### src/rtl/fir_pkg.sv
// Shared definitions for the FIR datapath: sample width and the signed sample type.
package fir_pkg;
    localparam int SAMPLE_W = 9;
    typedef logic signed [SAMPLE_W-1:0] sample_t;
endpackage

### src/rtl/fir_sync_fifo.sv
// Generic first-word-fall-through FIFO. The head entry is presented combinationally,
// and the last popped word is held on data_o while the FIFO is empty.
module fir_sync_fifo
    import fir_pkg::*;
#(
    parameter int WIDTH = SAMPLE_W,
    parameter int DEPTH = 8
) (
    input  logic                      clk_i,
    input  logic                      rst_i,
    input  logic                      push_i,
    input  logic                      pop_i,
    input  logic signed [WIDTH-1:0]   data_i,
    output logic signed [WIDTH-1:0]   data_o,
    output logic [$clog2(DEPTH):0]    level_o,
    output logic                      full_o,
    output logic                      empty_o
);
    localparam int AW = $clog2(DEPTH);

    logic [AW:0]              wrPtr_q, wrPtr_d;
    logic [AW:0]              rdPtr_q, rdPtr_d;
    logic signed [WIDTH-1:0]  hold_q, hold_d;
    logic signed [WIDTH-1:0]  mem_q [DEPTH];
    logic                     doPush, doPop;

    // The extra pointer bit tells a full FIFO apart from an empty one.
    assign empty_o = (wrPtr_q == rdPtr_q);
    assign level_o = wrPtr_q - rdPtr_q;
    assign full_o  = (level_o == (AW+1)'(DEPTH));
    assign doPop   = pop_i && !empty_o;
    assign doPush  = push_i && (!full_o || doPop);
    assign data_o  = empty_o ? hold_q : mem_q[rdPtr_q[AW-1:0]];

    always_comb begin
        wrPtr_d = wrPtr_q;
        rdPtr_d = rdPtr_q;
        hold_d  = hold_q;
        if (doPush) begin
            wrPtr_d = wrPtr_q + 1'b1;
        end
        if (doPop) begin
            rdPtr_d = rdPtr_q + 1'b1;
            hold_d  = mem_q[rdPtr_q[AW-1:0]];
        end
    end

    always_ff @(posedge clk_i) begin
        if (rst_i) begin
            wrPtr_q <= '0;
            rdPtr_q <= '0;
            hold_q  <= '0;
        end else begin
            wrPtr_q <= wrPtr_d;
            rdPtr_q <= rdPtr_d;
            hold_q  <= hold_d;
        end
    end

    always_ff @(posedge clk_i) begin
        if (doPush) begin
            mem_q[wrPtr_q[AW-1:0]] <= data_i;
        end
    end
endmodule

### src/rtl/fir_decim_fifo.sv
// FIR output stage: keeps one of every DECIM samples and buffers them in a FWFT FIFO.
// Define FIR_DECIM_DROP_CNT_EN to add the saturating drop_cnt port and counter.
module fir_decim_fifo
    import fir_pkg::*;
#(
    parameter int WIDTH = SAMPLE_W,
    parameter int DECIM = 4,
    parameter int DEPTH = 8
`ifdef FIR_DECIM_DROP_CNT_EN
    ,
    parameter int CNT_W = 16
`endif
) (
    input  logic                      clk,
    input  logic                      rst,
    input  logic                      in_valid,
    input  logic signed [WIDTH-1:0]   in_data,
    input  logic                      sync,
    output logic                      out_valid,
    input  logic                      out_ready,
    output logic signed [WIDTH-1:0]   out_data,
    output logic [$clog2(DEPTH):0]    level,
    output logic                      full,
    output logic                      overflow,
    input  logic                      clr_ovf
`ifdef FIR_DECIM_DROP_CNT_EN
    ,
    output logic [CNT_W-1:0]          drop_cnt
`endif
);
    localparam int PH_W = (DECIM > 1) ? $clog2(DECIM) : 1;
    localparam logic [PH_W-1:0] PH_LAST = PH_W'(DECIM - 1);
    localparam logic [PH_W-1:0] PH_SYNC = (DECIM > 1) ? PH_W'(1) : '0;

    logic [PH_W-1:0] phase_q, phase_d;
    logic            overflow_q, overflow_d;
    logic            keep, pop, drop, empty;

    assign keep      = in_valid && (sync || (phase_q == '0));
    assign pop       = out_ready && !empty;
    assign drop      = keep && full && !pop;
    assign out_valid = !empty;
    assign overflow  = overflow_q;

    fir_sync_fifo #(
        .WIDTH (WIDTH),
        .DEPTH (DEPTH)
    ) u_fifo (
        .clk_i   (clk),
        .rst_i   (rst),
        .push_i  (keep),
        .pop_i   (out_ready),
        .data_i  (in_data),
        .data_o  (out_data),
        .level_o (level),
        .full_o  (full),
        .empty_o (empty)
    );

    // A sync accompanying a sample keeps it and restarts counting right after it.
    always_comb begin
        phase_d    = phase_q;
        overflow_d = overflow_q;
        if (in_valid && sync) begin
            phase_d = PH_SYNC;
        end else if (in_valid) begin
            phase_d = (phase_q == PH_LAST) ? '0 : phase_q + 1'b1;
        end else if (sync) begin
            phase_d = '0;
        end
        if (drop) begin
            overflow_d = 1'b1;
        end else if (clr_ovf) begin
            overflow_d = 1'b0;
        end
    end

    always_ff @(posedge clk) begin
        if (rst) begin
            phase_q    <= '0;
            overflow_q <= 1'b0;
        end else begin
            phase_q    <= phase_d;
            overflow_q <= overflow_d;
        end
    end

`ifdef FIR_DECIM_DROP_CNT_EN
    logic [CNT_W-1:0] dropCnt_q, dropCnt_d;

    // A drop in the same cycle as a clear restarts the count at one.
    always_comb begin
        dropCnt_d = dropCnt_q;
        if (drop) begin
            if (clr_ovf) begin
                dropCnt_d = CNT_W'(1);
            end else if (!(&dropCnt_q)) begin
                dropCnt_d = dropCnt_q + 1'b1;
            end
        end else if (clr_ovf) begin
            dropCnt_d = '0;
        end
    end

    always_ff @(posedge clk) begin
        if (rst) begin
            dropCnt_q <= '0;
        end else begin
            dropCnt_q <= dropCnt_d;
        end
    end

    assign drop_cnt = dropCnt_q;
`endif
endmodule

### config.mk
export PLATFORM = asap7
export DESIGN_NAME = fir_decim_fifo
export DESIGN_NICKNAME = d
export VERILOG_FILES = /design/src/rtl/fir_pkg.sv /design/src/rtl/fir_sync_fifo.sv /design/src/rtl/fir_decim_fifo.sv
export SDC_FILE = /design/constraint.sdc
export NUM_CORES = 1
export LEC_CHECK = 0
export BUFFER_PORTS_ARGS = -buffer_cell BUFx2_ASAP7_75t_R
export CAP_MARGIN = 30
export CORE_UTILIZATION = 52
export CORNER = TC
export CTS_CLUSTER_SIZE = 24
export DETAILED_ROUTE_END_ITERATION = 10
export GPL_TIMING_DRIVEN = 0
export MAX_ROUTING_LAYER = M5
export PLACE_DENSITY_LB_ADDON = 0.2
export SETUP_SLACK_MARGIN = 20.0
export SLEW_MARGIN = 15
export SYNTH_ARGS = -nofsm -noshare
export SYNTH_HDL_FRONTEND = slang
export SYNTH_SLANG_ARGS = --single-unit
export TNS_END_PERCENT = 1
### constraint.sdc
# times in ps, capacitances in fF
create_clock -name clk -period 940 [get_ports clk]
set_input_delay 235 -clock clk [delete_from_list [all_inputs] [get_ports clk]]
set_output_delay 235 -clock clk [all_outputs]
set_load 0.5 [all_outputs]
**Word-level counts from Yosys, hierarchy flattened**

Memories as Yosys holds them, arrays and structs flattened. A register that Yosys moved wholly into a read port is not among the register bits.
Index checks and enable logic that the tools add are counted.

- Add/subtract/negate cells: 4
- Equal/unequal tests: 3
- Muxes and demuxes: 11
- Reduce and logical (&&, ||, !) cells: 16

Operator list:

| operator | number |
|---|---|
| 9-bit two-way mux | 1 |
| 4-bit by 1-bit adder with 4-bit output, second input constant | 2 |
| 1-bit logical AND | 6 |
| 2-bit two-way mux | 3 |
| 3-bit two-way mux | 2 |
| 1-bit two-way mux | 5 |
| 4-bit == test | 1 |
| 4-bit == test, second input constant | 1 |
| 2-bit nonzero test | 2 |
| 4-bit subtractor | 1 |
| 1-bit logical NOT | 3 |
| 3-bit nonzero test | 1 |
| 2-bit by 1-bit adder with 2-bit output, second input constant | 1 |
| 2-bit == test, second input constant | 1 |
| 2-bit logical NOT | 1 |
| 1-bit logical OR | 2 |
| 2-bit OR reduction | 1 |

- Bits in registers: 20
- Memory bits (writable): 72
- Input bits: 15
- Output and inout port bits: 16
- Logic and storage cells: 41
- Memories kept: 1

Memory list:

| memory | words | bits a word | read ports | clocked after memory_dff | write ports | RTL line | source |
|---|---|---|---|---|---|---|---|
| u_fifo.mem_q | 8 | 9 | 1 | 1 | 1 | fir_sync_fifo.sv:24 | `logic signed [WIDTH-1:0] mem_q [DEPTH];` |

**Depth between registers and ports, before layout**

Gate-level depths: netlist (run 1).

- Word-level depth: 7
- Depth in mapped cells: 11
- Gate-level depth less buffers: 9

**Modules after synthesis**

From an unflattened synthesis (run 1), not the netlist that was laid out.

- Cell total of the unflattened synthesis: 530
- Area total of the unflattened synthesis: 69.401 sq um

By module, submodules not included:

| module | instances | cells an instance | area each (sq um) | seq. area each (sq um) |
|---|---|---|---|---|
| fir_sync_fifo | 1 | 510 | 67.126 | 26.827 |
| fir_decim_fifo | 1 | 20 | 2.274 | 0.875 |

**Worst setup path before layout (run 1)**

Ideal clock, no wire load.

- Kind: register to output
- Start: register (tool-made name)
- End: output port out_data[7]
- Arrival time: 264.1 ps
- Data required time: 705.0 ps
- Path slack: 440.9 ps
- Stages on the path, launching flop included: 9
- Path buffers: 2
- Cell sequence: DFFHQNx1 > BUFx2 > INVx1 > BUFx2 > OA211x2 > OR3x1 > OA21x2 > NAND2x1 > OAI21x1

RTL lines:

| what | RTL line | source |
|---|---|---|
| to (decl) | fir_decim_fifo.sv:21 | `output logic signed [WIDTH-1:0] out_data,` |

==> flow_summary_export.csv, run 1 <==
group,metric,value,unit
critical_path,slowest_stage,"DFFHQNx1",
clocking,cts_tree,"done",
run_status,status,"finished, final reports clean",
detailed_routing,drt_iter0_drc,94,
placed_design,dpl.hpwl,929,µm
floorplan,io_pins,31,
yosys,ys_warn_count,1,
global_routing,overflow,0,
yosys,yosys_register_bits,95,
yosys,ys_top_cells_by_count,"NAND2x1, DFFHQNx1, OA21x2, INVx1, OA211x2",
critical_path,cp_num_buf_inv,4,
critical_path,cp.required,705,ps
clocking,holdBufCountCts,0,
global_routing,use_m4,0.0177,
clocking,cts_buffers,9,
floorplan,rows,42,
floorplan,dieArea,182,µm²
placed_design,portBuffers,29,
pwr,p_per_area,7120,mW/mm²
global_routing,top_usage_layer,"M2",
timing,hold_violations,0,
yosys,ys_top_cells_by_area,"DFFHQNx1, NAND2x1, OA21x2",
floorplan,die_w,13.5,µm
global_routing,grt_max_degree,14,
critical_path,crit_top_cell,"BUFx2",
timing,maxSlewViolCount,0,
critical_path,arrival,394,ps
detailed_routing,remaining_drc_errors,0,
yosys,synthCells,523,
critical_path,cpPeakStageDelay,53,ps
hold_path,hp-start,"u_fifo.mem_q[6][2]$_DFFE_PP_",
floorplan,die_h,13.5,µm
flow_run,max_cap_viol_count,0,
critical_path,critPathMaxFanout,10,
global_routing,grt_usage,0.120,
clocking,clkLatencyLatePin,66,ps
pwr,p_leak,0.0710,µW
floorplan,coreArea,130,µm²
timing,clock_skew,4.88,ps
timing,fin_tns_setup,0,ps
critical_path,crit_path_end_kind,"primary output",
timing,max_clock_freq,1590,MHz
global_routing,use_m2,0.223,
clocking,path_clk_slew,26,ps
clocking,cts.sinks,95,
critical_path,path_cells,"BUFx2 -> INVx1 -> BUFx2 -> OA211x2 -> OR3x1 -> OA21x2 -> NAND2x1 -> OAI21x1 -> BUFx2",
yosys,synth-seq-area-share,0.403,
clocking,post_cts_resize_count,0,
timing,min_period,629,ps
timing,slew_headroom,0.762,
yosys,ys_async_sr_fraction,0,
critical_path,rr_startpoint,"u_fifo.rdPtr_q[0]$_SDFFE_PP0P_",
yosys,synth_top_area_share,0.403,
timing,fin_crit_sh,0.669,
detailed_routing,drtPass1Iterations,4,
pwr,ir_drop,1.94,mV
global_routing,grt_pass1_wl,2080,µm
detailed_routing,wl,1310,µm
yosys,avgSynthCellArea,0.131,µm²
clocking,root_buffer,"BUFx4",
timing,tightest_slew,76.1,ps
global_routing,grt_pass1_vias,4177,
floorplan,initial_core_util,0.530,
final_layout,synthToLayoutAreaGrowth,8.91,%
final_layout,drive_gt1_frac,0.410,
detailed_routing,viasPerCell,6.87,
final_layout,final_nets,579,
critical_path,crit_type,"register to primary output",
detailed_routing,post_drt_wl_per_cell,2.02,µm
placed_design,gp_congestion,0.598,
timing,setup_viol,0,
yosys,synth_fp_nets,539,
yosys,ys_types,32,
global_routing,m3_usage,0.180,
final_layout,n_antenna_cell,0,
placed_design,dp.cells,636,
yosys,synth_flop_cell,"DFFHQNx1",
critical_path,critPathLaunchType,"register",
detailed_routing,via_count,4477,
detailed_routing,ant_nets,0,
timing,rsz0062_at_grt,"no",
yosys,yosysMostFrequentCell,"NAND2x1",
yosys,netlist_area,68.8,µm²
clocking,cts_setup_buffers,0,
hold_path,min_path_type,"register to register",
yosys,synth_top_cell_by_area,"DFFHQNx1",
final_layout,final_cells,652,
clocking,clockBufferDepth,2,
critical_path,crit_family,"buffers and inverters",
clocking,cts.htree.levels,3,
[layout make-up]
| cell class | count | area, µm² |
|---|---|---|
| multi-input combinational | 346 | 34.7 |
| timing repair buffer | 29 | 2.11 |
| clock buffer | 16 | 1.56 |
| fill | 716 | 54.9 |
| buffer | 38 | 4.42 |
| inverter | 44 | 1.97 |
| sequential | 95 | 27.7 |
| tap | 84 | 2.45 |
[worst register-to-register path: cells and delay by family (launching register included)]
family	cells	stage delay (ps)
AOI/OAI and AO/OA	3	94
xor gates and xnor gates	1	43
adders and majority gates	1	24
buffers and inverters	3	85
DFF	1	74
and+or+nand+nor	2	41
[state kept, by name (all words and copies together), names as in the netlist, named ones only]
signal,cells
overflow,1
phase_q,2
u_fifo.rdPtr_q,4
u_fifo.mem_q,72
u_fifo.wrPtr_q,4
u_fifo.hold_q,9
[cell usage in the layout (no fill, tap or decap), drive strengths merged]
cell and n:
OA211 38, AO21 27, AND3 12, OR4 7, XOR2 2, OAI21 20, NOR3 1, OR3 13
AOI21 3, DFFHQN 95, XNOR2 9, FA 1, NAND2 117, AND5 1, AND4 1, AND2 6
INV 44, BUF 83, AO221 1, OR2 12, OA21 74, NOR2 1
[report_power, final]
group,switching [µW],internal (µW),total (µW),leakage [µW]
logic,119,141,260,0.0481
clock network,37.6,27.9,65.5,0.00179
registers,26.6,181,208,0.0212
total,183,350,533,0.0710
[cell families after synthesis]
logic type / Yosys count / share of synthesized area
simple gates: 171 / 0.224
xor+xnor: 11 / 0.0263
buf+inv: 82 / 0.0929
compound gates: 163 / 0.251
fa+ha+maj: 1 / 0.00297
flops: 95 / 0.403
[metal layers]
| layer | wire, µm | up-vias |
|---|---|---|
| M1 | - | 1810 |
| M2 | 567 | 2470 |
| M3 | 629 | 173 |
| M4 | 92 | 24 |
| M5 | 25 | 0 |
| M6 | 0 | 0 |
| M7 | 0 | - |
[per-stage QoR]
stage	hold WS [ps]	area [µm²]	setup slack (ps)	power (µW)	util
2_1_floorplan	63.6	68.8	441	426	-
3_3_place_gp	64.9	73.3	386	471	0.565
3_5_place_dp	65.2	73.3	386	473	0.565
4_1_cts	65.2	74.9	311	535	0.577
5_1_grt	66.6	74.9	296	553	0.577
6_report	65.1	74.9	311	533	0.577
[path summary, 6_finish.rpt]
check | to | slack (ps) | depth (start not counted)
worst max-delay path | out_data[7] | 311 | 9
worst min-delay path | u_fifo.mem_q[6][2]$_DFFE_PP_ | 65 | 2
worst max register to register | u_fifo.mem_q[4][6]$_DFFE_PP_ | 568 | 10
worst min register to register | u_fifo.mem_q[6][2]$_DFFE_PP_ | 65 | 2
(Power assumes the default switching activity.)
==> inputs of run 2 (changes only) <==
--- a/config.mk
+++ b/config.mk
@@ -5,6 +5,7 @@
 export SDC_FILE = /design/constraint.sdc
 export NUM_CORES = 1
 export LEC_CHECK = 0
+export ABC_AREA = 1
 export BUFFER_PORTS_ARGS = -buffer_cell BUFx2_ASAP7_75t_R
 export CAP_MARGIN = 30
 export CORE_UTILIZATION = 52
==> constraint.sdc (replaced) <==
# times in ps, capacitances in fF
create_clock -name clk -period 510 [get_ports clk]
set_input_delay 127.5 -clock clk [delete_from_list [all_inputs] [get_ports clk]]
set_output_delay 127.5 -clock clk [all_outputs]
set_load 0.5 [all_outputs]
==> run 2 against run 1 <==
  * Synthesized cell count up 31%
  * Total power up 49%
  * Final cell count up 25%
  * Clock-buffer cell count down 4
  * Non-clock buffer count up 5
  * Sequential power up 57%
  * Global-route usage up 1.2 points
  * First-iteration DRC count down 26%
  * Die area up 19%
  * Critical path depth unchanged
  * Critical endpoint is now out_data[6]
  * Clock power up 130%
  * Critical path type unchanged
  * Clock skew up 0.32 ps
  * Largest cell class unchanged
==> flow_summary_export.csv, run 2 <==
group,metric,value,unit
critical_path,path_cells,"BUFx2 -> INVx2 -> BUFx3 -> AO21x1 -> AO21x1 -> AO21x1 -> AND2x2 -> AOI21x1 -> BUFx2",
clocking,cts.htree.levels,3,
hold_path,hold_path_depth,3,
clocking,cts_buffers,9,
clocking,cts_tree,"done",
detailed_routing,via_count,5728,
global_routing,grt_pass1_wl,2720,µm
timing,slew_headroom,0.621,
yosys,synth_top_cell_by_area,"DFFHQNx1",
timing,setup_viol,0,
yosys,synth_compound_area_frac,0.255,
run_status,status,"finished, final reports clean",
flow_run,max_cap_viol_count,0,
pwr,swShare,0.366,
yosys,ys_warn_count,1,
floorplan,die_w,14.7,µm
critical_path,cp.required,383,ps
detailed_routing,wl_m3,896,µm
critical_path,path_depth,9,
floorplan,coreArea,158,µm²
timing,tightest_slew,121,ps
final_layout,largest_reg_flops,72,
critical_path,crit_path_end_kind,"primary output",
yosys,synth_flop_cell,"DFFHQNx1",
yosys,synth_adder_area_share,0.00242,
yosys,synth_comb_area_leader,"simple AND/OR/NAND/NOR gates",
critical_path,crit_family,"buffers and inverters",
final_layout,n_antenna_cell,0,
detailed_routing,dr_wl_m4,101,µm
yosys,ys_top_cells_by_count,"AO21x1, INVx1, DFFHQNx1, NAND2x1, OAI21x1",
pwr,ir_drop,2.67,mV
detailed_routing,viasPerCell,7.03,
yosys,ys_types,28,
detailed_routing,post_drt_wl_per_cell,2.12,µm
placed_design,gp_congestion,0.601,
critical_path,cpPeakStageDelay,53,ps
critical_path,arrival,353,ps
critical_path,critPathLaunchType,"register",
critical_path,crit_top_cell,"AO21x1",
pwr,switchingPower,291,µW
clocking,clkLatencyLatePin,67,ps
timing,fin_tns_setup,0,ps
detailed_routing,wl,1730,µm
hold_path,min_path_type,"register to register",
timing,clock_skew,5.20,ps
critical_path,reg2reg_slack,97,ps
timing,whs,62.8,ps
clocking,clockBufferDepth,2,
final_layout,drive_gt1_frac,0.180,
detailed_routing,drtPass1Iterations,3,
yosys,synth_top_area_share,0.328,
global_routing,grt_pass1_vias,5467,
detailed_routing,top_layer_used,"M5",
yosys,synthCells,686,
critical_path,crit_type,"register to primary output",
clocking,cts.sinks,95,
detailed_routing,remaining_drc_errors,0,
timing,maxSlewViolCount,0,
floorplan,initial_core_util,0.536,
yosys,netlist_area,84.5,µm²
pwr,comb_power_share,0.397,
timing,rsz0062_at_grt,"yes",
yosys,ys_async_sr_fraction,0,
pwr,p_per_area,8700,mW/mm²
critical_path,reg2regPathDepth,13,
detailed_routing,wl_m2,696,µm
floorplan,dieArea,218,µm²
floorplan,io_pins,31,
pwr,p_seq_frac,0.412,
yosys,synth-seq-area-share,0.328,
timing,min_period,480,ps
floorplan,die_h,14.7,µm
global_routing,overflow,0,
clocking,root_buffer,"BUFx4",
detailed_routing,ant_nets,0,
pwr,p_leak,0.0759,µW
pwr,internal_power,503,µW
timing,max_clock_freq,2080,MHz
timing,fin_crit_sh,0.942,
final_layout,final_cell_mix,"AO21x1, INVx1, DFFHQNx1",
placed_design,portBuffers,21,
yosys,yosysMostFrequentCell,"AO21x1",
final_layout,final_nets,734,
final_layout,synthToLayoutAreaGrowth,7.95,%
detailed_routing,drt_iter0_drc,70,
floorplan,rows,46,
critical_path,critPathMaxFanout,10,
critical_path,cp_num_buf_inv,4,
pwr,clkPwrFrac,0.192,
critical_path,slowest_stage,"DFFHQNx1",
yosys,synth_simple_gate_area_frac,0.295,
global_routing,grt_usage,0.132,
global_routing,grt_max_degree,17,
yosys,avgSynthCellArea,0.123,µm²
yosys,yosys_register_bits,95,
placed_design,dpl.hpwl,1280,µm
yosys,synth-xor-area-share,0.0116,
yosys,ys_top_cells_by_area,"DFFHQNx1, NAND3x1, OAI21x1",
timing,hold_violations,0,
clocking,path_clk_slew,30,ps
yosys,synth_fp_nets,702,
final_layout,final_common_cell,"AO21x1",
[run 2: cell count changes in the layout (fill, tap and decap cells not counted), sizes merged, moves of 26 or more]
cell and change:
INV +61, AOI21 +26, NAND3 +74, AO21 +73, OA211 -38, OAI21 +59, OA21 -72
[run 2: per-layer routing]
layer,GRT usage,up-vias
M6,-,0
M2,0.232,3201
M7,-,-
M5,0.0249,0
M1,-,2268
M4,0.0154,39
M3,0.215,220
[run 2: per-stage QoR]
stage          total power, µW   util  cell area [µm²]  std cells  setup WS, ps
6_report                   794  0.579             91.2        815          29.6
5_1_grt                    821  0.579             91.2        815          17.2
4_1_cts                    795  0.578             91.1        815          21.3
3_5_place_dp               651  0.563             88.7        799          53.1
3_3_place_gp               646  0.563             88.7        799          56.1
2_1_floorplan              595      -             84.5        686           117
[run 2: kinds of logic (layout without fill, tap and decap cells)]
kind of cell / Yosys count / count (layout)
AND/OR/NAND/NOR: 221 / 221
AO/OA/AOI/OAI: 210 / 210
flip-flops: 95 / 95
buffers and inverters: 153 / 190
XOR/XNOR: 6 / 6
adder cells (fa/ha/maj): 1 / 1
[run 2: what timing repair did]
item                       4_1_cts  5_1_grt
hold buffers                     0        0
setup buffers                    0        0
gates resized for setup          5        4
setup endpoints to repair       10       10
pin swaps                        0        0
[run 2: layout make-up]
class / count / area, µm²
Fill cell: 847 / 66.4
Multi-Input combinational cell: 438 / 47.7
Sequential cell: 95 / 27.7
Inverter: 102 / 4.65
Buffer: 51 / 4.61
Tap cell: 92 / 2.68
Clock buffer: 12 / 1.76
Timing Repair Buffer: 21 / 1.53
Clock inverter: 4 / 0.569
[run 2: path summary, 6_finish.rpt]
path,from,endpoint
min,u_fifo.mem_q[7][8]$_DFFE_PP_,u_fifo.mem_q[7][8]$_DFFE_PP_
max,register,out_data[6]
max reg2reg,u_fifo.rdPtr_q[0]$_SDFFE_PP0P_,u_fifo.mem_q[7][0]$_DFFE_PP_
min reg2reg,u_fifo.mem_q[7][8]$_DFFE_PP_,u_fifo.mem_q[7][8]$_DFFE_PP_
[run 2: worst reg2reg max path, stage by stage, from the launching register on]
cell and delay, ps:
DFFHQNx1 80, INVx1 37, NAND2x2 17, FAx1 33, INVx1 18, AOI21x1 21
OAI21x1 17, INVx1 15, OAI21x1 16, OAI21x1 23, BUFx3 37, BUFx2 51
OAI21x1 19, NAND2x1 17
[run 2: power groups by stage]
stage	logic, µW	registers (µW)	clock network [µW]
after floorplan	261	333	0
after global placement	309	336	0
after detailed placement	313	337	0
after CTS	315	327	153
after global routing	331	329	160
final	315	327	152
==> inputs of run 3 (changes only) <==
--- a/config.mk
+++ b/config.mk
@@ -8,13 +8,14 @@
 export ABC_AREA = 1
 export BUFFER_PORTS_ARGS = -buffer_cell BUFx2_ASAP7_75t_R
 export CAP_MARGIN = 30
-export CORE_UTILIZATION = 52
+export CORE_UTILIZATION = 45
 export CORNER = TC
 export CTS_CLUSTER_SIZE = 24
 export DETAILED_ROUTE_END_ITERATION = 10
 export GPL_TIMING_DRIVEN = 0
 export MAX_ROUTING_LAYER = M5
 export PLACE_DENSITY_LB_ADDON = 0.2
+export RECOVER_POWER = 100
 export SETUP_SLACK_MARGIN = 20.0
 export SLEW_MARGIN = 15
 export SYNTH_ARGS = -nofsm -noshare
==> constraint.sdc (replaced) <==
# times in ps, capacitances in fF
create_clock -name clk -period 509 [get_ports clk]
set_input_delay 127.25 -clock clk [delete_from_list [all_inputs] [get_ports clk]]
set_output_delay 127.25 -clock clk [all_outputs]
set_load 0.5 [all_outputs]
==> run 3 against run 2 <==
  * Total power down 2.8%
  * Final cell count rose by 0.98%
  * Clock-buffer cell count fell by 1
  * Sequential share of layout area up 0.17 points
  * Combinational power about the same
  * Sequential power about the same
  * Flip-flop and latch count unchanged
  * Routed wire length grew 0.87%
  * Utilization fell by 8.7 points
  * Clock power shrank 14%
  * Critical endpoint is now out_data[0]
  * Largest power group unchanged
==> flow_summary_export.csv, run 3 (synthesis results as in run 2) <==
group,metric,value,unit
detailed_routing,post_drt_wl_per_cell,2.12,µm
pwr,p_seq_frac,0.425,
flow_run,max_cap_viol_count,0,
detailed_routing,drtPass1Iterations,3,
final_layout,finish.utilization,0.492,
clocking,clkLatencyLatePin,67,ps
final_layout,largest_reg_flops,72,
hold_path,hold_path_depth,3,
clocking,path_clk_slew,32,ps
placed_design,portBuffers,21,
final_layout,drive_gt1_frac,0.177,
pwr,clkPwrFrac,0.170,
global_routing,grt_usage,0.116,
final_layout,final_cell_mix,"AO21x1, INVx1, DFFHQNx1",
pwr,ir_drop,2.15,mV
timing,clock_skew,5.28,ps
pwr,swShare,0.377,
timing,fin_tns_setup,0,ps
placed_design,gp_congestion,0.598,
critical_path,arrival,352,ps
global_routing,overflow,0,
floorplan,initial_core_util,0.458,
critical_path,rr_startpoint,"u_fifo.rdPtr_q[0]$_SDFFE_PP0P_",
timing,setup_viol,0,
floorplan,die_w,15.7,µm
timing,fin_crit_sh,0.942,
floorplan,dieArea,247,µm²
hold_path,min_to,"u_fifo.mem_q[7][8]$_DFFE_PP_",
pwr,switchingPower,291,µW
clocking,clockBufferDepth,2,
detailed_routing,via_count,5583,
pwr,p_leak,0.0748,µW
final_layout,final_nets,734,
clocking,cts.sinks,95,
critical_path,cp.required,382,ps
hold_path,min_path_type,"register to register",
critical_path,slowest_stage,"DFFHQNx1",
placed_design,dpl.hpwl,1290,µm
timing,maxSlewViolCount,0,
critical_path,crit_path_end_kind,"primary output",
global_routing,grt_pass1_vias,5400,
critical_path,crit_family,"simple AND/OR/NAND/NOR gates",
pwr,internal_power,480,µW
global_routing,grt_max_degree,17,
critical_path,reg2reg_slack,74,ps
timing,tightest_slew,119,ps
timing,hold_violations,0,
floorplan,io_pins,31,
timing,slew_headroom,0.630,
critical_path,critPathMaxFanout,10,
floorplan,rows,50,
floorplan,coreArea,184,µm²
final_layout,synthToLayoutAreaGrowth,7.30,%
timing,rsz0062_at_grt,"yes",
timing,min_period,480,ps
hold_path,hp-start,"u_fifo.mem_q[7][8]$_DFFE_PP_",
critical_path,crit_type,"register to primary output",
clocking,cts_setup_buffers,0,
clocking,cts_tree,"done",
detailed_routing,remaining_drc_errors,0,
timing,max_clock_freq,2080,MHz
critical_path,cpPeakStageDelay,89,ps
critical_path,path_cells,"INVx1 -> NAND2x1 -> NAND3x1 -> NOR2x2 -> INVx3 -> AOI21x1 -> BUFx2",
pwr,p_per_area,8510,mW/mm²
pwr,comb_power_share,0.405,
clocking,cts_buffers,9,
critical_path,r2r-end,"u_fifo.mem_q[5][1]$_DFFE_PP_",
detailed_routing,wl,1750,µm
clocking,root_buffer,"BUFx4",
detailed_routing,viasPerCell,6.78,
floorplan,die_h,15.7,µm
critical_path,critPathLaunchType,"register",
critical_path,cp_num_buf_inv,3,
critical_path,reg2regPathDepth,11,
detailed_routing,ant_nets,0,
global_routing,grt_pass1_wl,2760,µm
final_layout,n_antenna_cell,0,
final_layout,final_common_cell,"AO21x1",
detailed_routing,drt_iter0_drc,55,
clocking,cts.htree.levels,3,
run_status,status,"finished, final reports clean",
-- run 3: through the flow --
| stage | hold WS (ps) | setup WS (ps) | power [µW] | std cells | cell area (µm²) |
|---|---|---|---|---|---|
| global route | 65.1 | 11.4 | 800 | 823 | 90.7 |
| CTS | 62.8 | 19.2 | 776 | 823 | 90.8 |
| finish | 62.1 | 29.3 | 772 | 823 | 90.7 |
| floorplan | 61.4 | 116 | 596 | 686 | 84.5 |
| detailed placement | 63.2 | 53.8 | 652 | 807 | 89.0 |
| global placement | 62.9 | 59.4 | 647 | 807 | 89.0 |
-- run 3: repair_timing --
action	4_1_cts	5_1_grt
endpoints found under the setup margin	10	9
hold buffers	0	0
resized for setup	6	5
-- run 3: worst max path at each step --
stage	startpoint	endpoint	slack, ps	depth (start not counted)
floorplan	u_fifo.rdPtr_q[1]$_SDFFE_PP0P_	out_data[0]	116	6
global placement	u_fifo.rdPtr_q[1]$_SDFFE_PP0P_	out_data[1]	59	7
detailed placement	u_fifo.rdPtr_q[1]$_SDFFE_PP0P_	out_data[0]	54	7
CTS	register	out_data[7]	19	9
global route	u_fifo.rdPtr_q[1]$_SDFFE_PP0P_	out_data[8]	11	7
finish	u_fifo.rdPtr_q[1]$_SDFFE_PP0P_	out_data[0]	29	7
-- run 3: power by group through the flow --
stage / clock network, µW / registers (µW) / logic (µW)
6_report: 131 / 328 / 312
5_1_grt: 139 / 331 / 330
4_1_cts: 133 / 328 / 315
3_5_place_dp: 0 / 339 / 313
3_3_place_gp: 0 / 338 / 309
2_1_floorplan: 0 / 334 / 262
-- run 3: worst reg2reg max path: stages (launching register included) --
cell and delay, ps:
DFFHQNx1 82, INVx1 38, NAND2x2 18, FAx1 33, NOR3x1 34, OAI21x1 23, AOI21x1 16, AOI21x1 26
BUFx2 51, BUFx2 63, NAND3x1 22, NAND2x1 15
-- run 3: metal layers --
layer,global-route usage,wire (µm),vias up
M7,-,0,-
M4,0.0139,82,33
M3,0.188,904,183
M5,0.0197,32,0
M6,-,0,0
M2,0.207,726,3098
M1,-,-,2269
-- run 3: cell type report --
type	instances	area, µm²
inverter	102	4.67
tap	100	2.92
clock inverter	5	0.481
clock buffer	11	1.24
sequential	95	27.7
multi-input combinational	438	47.7
buffer	51	4.43
fill	985	93.7
timing repair buffer	21	1.53
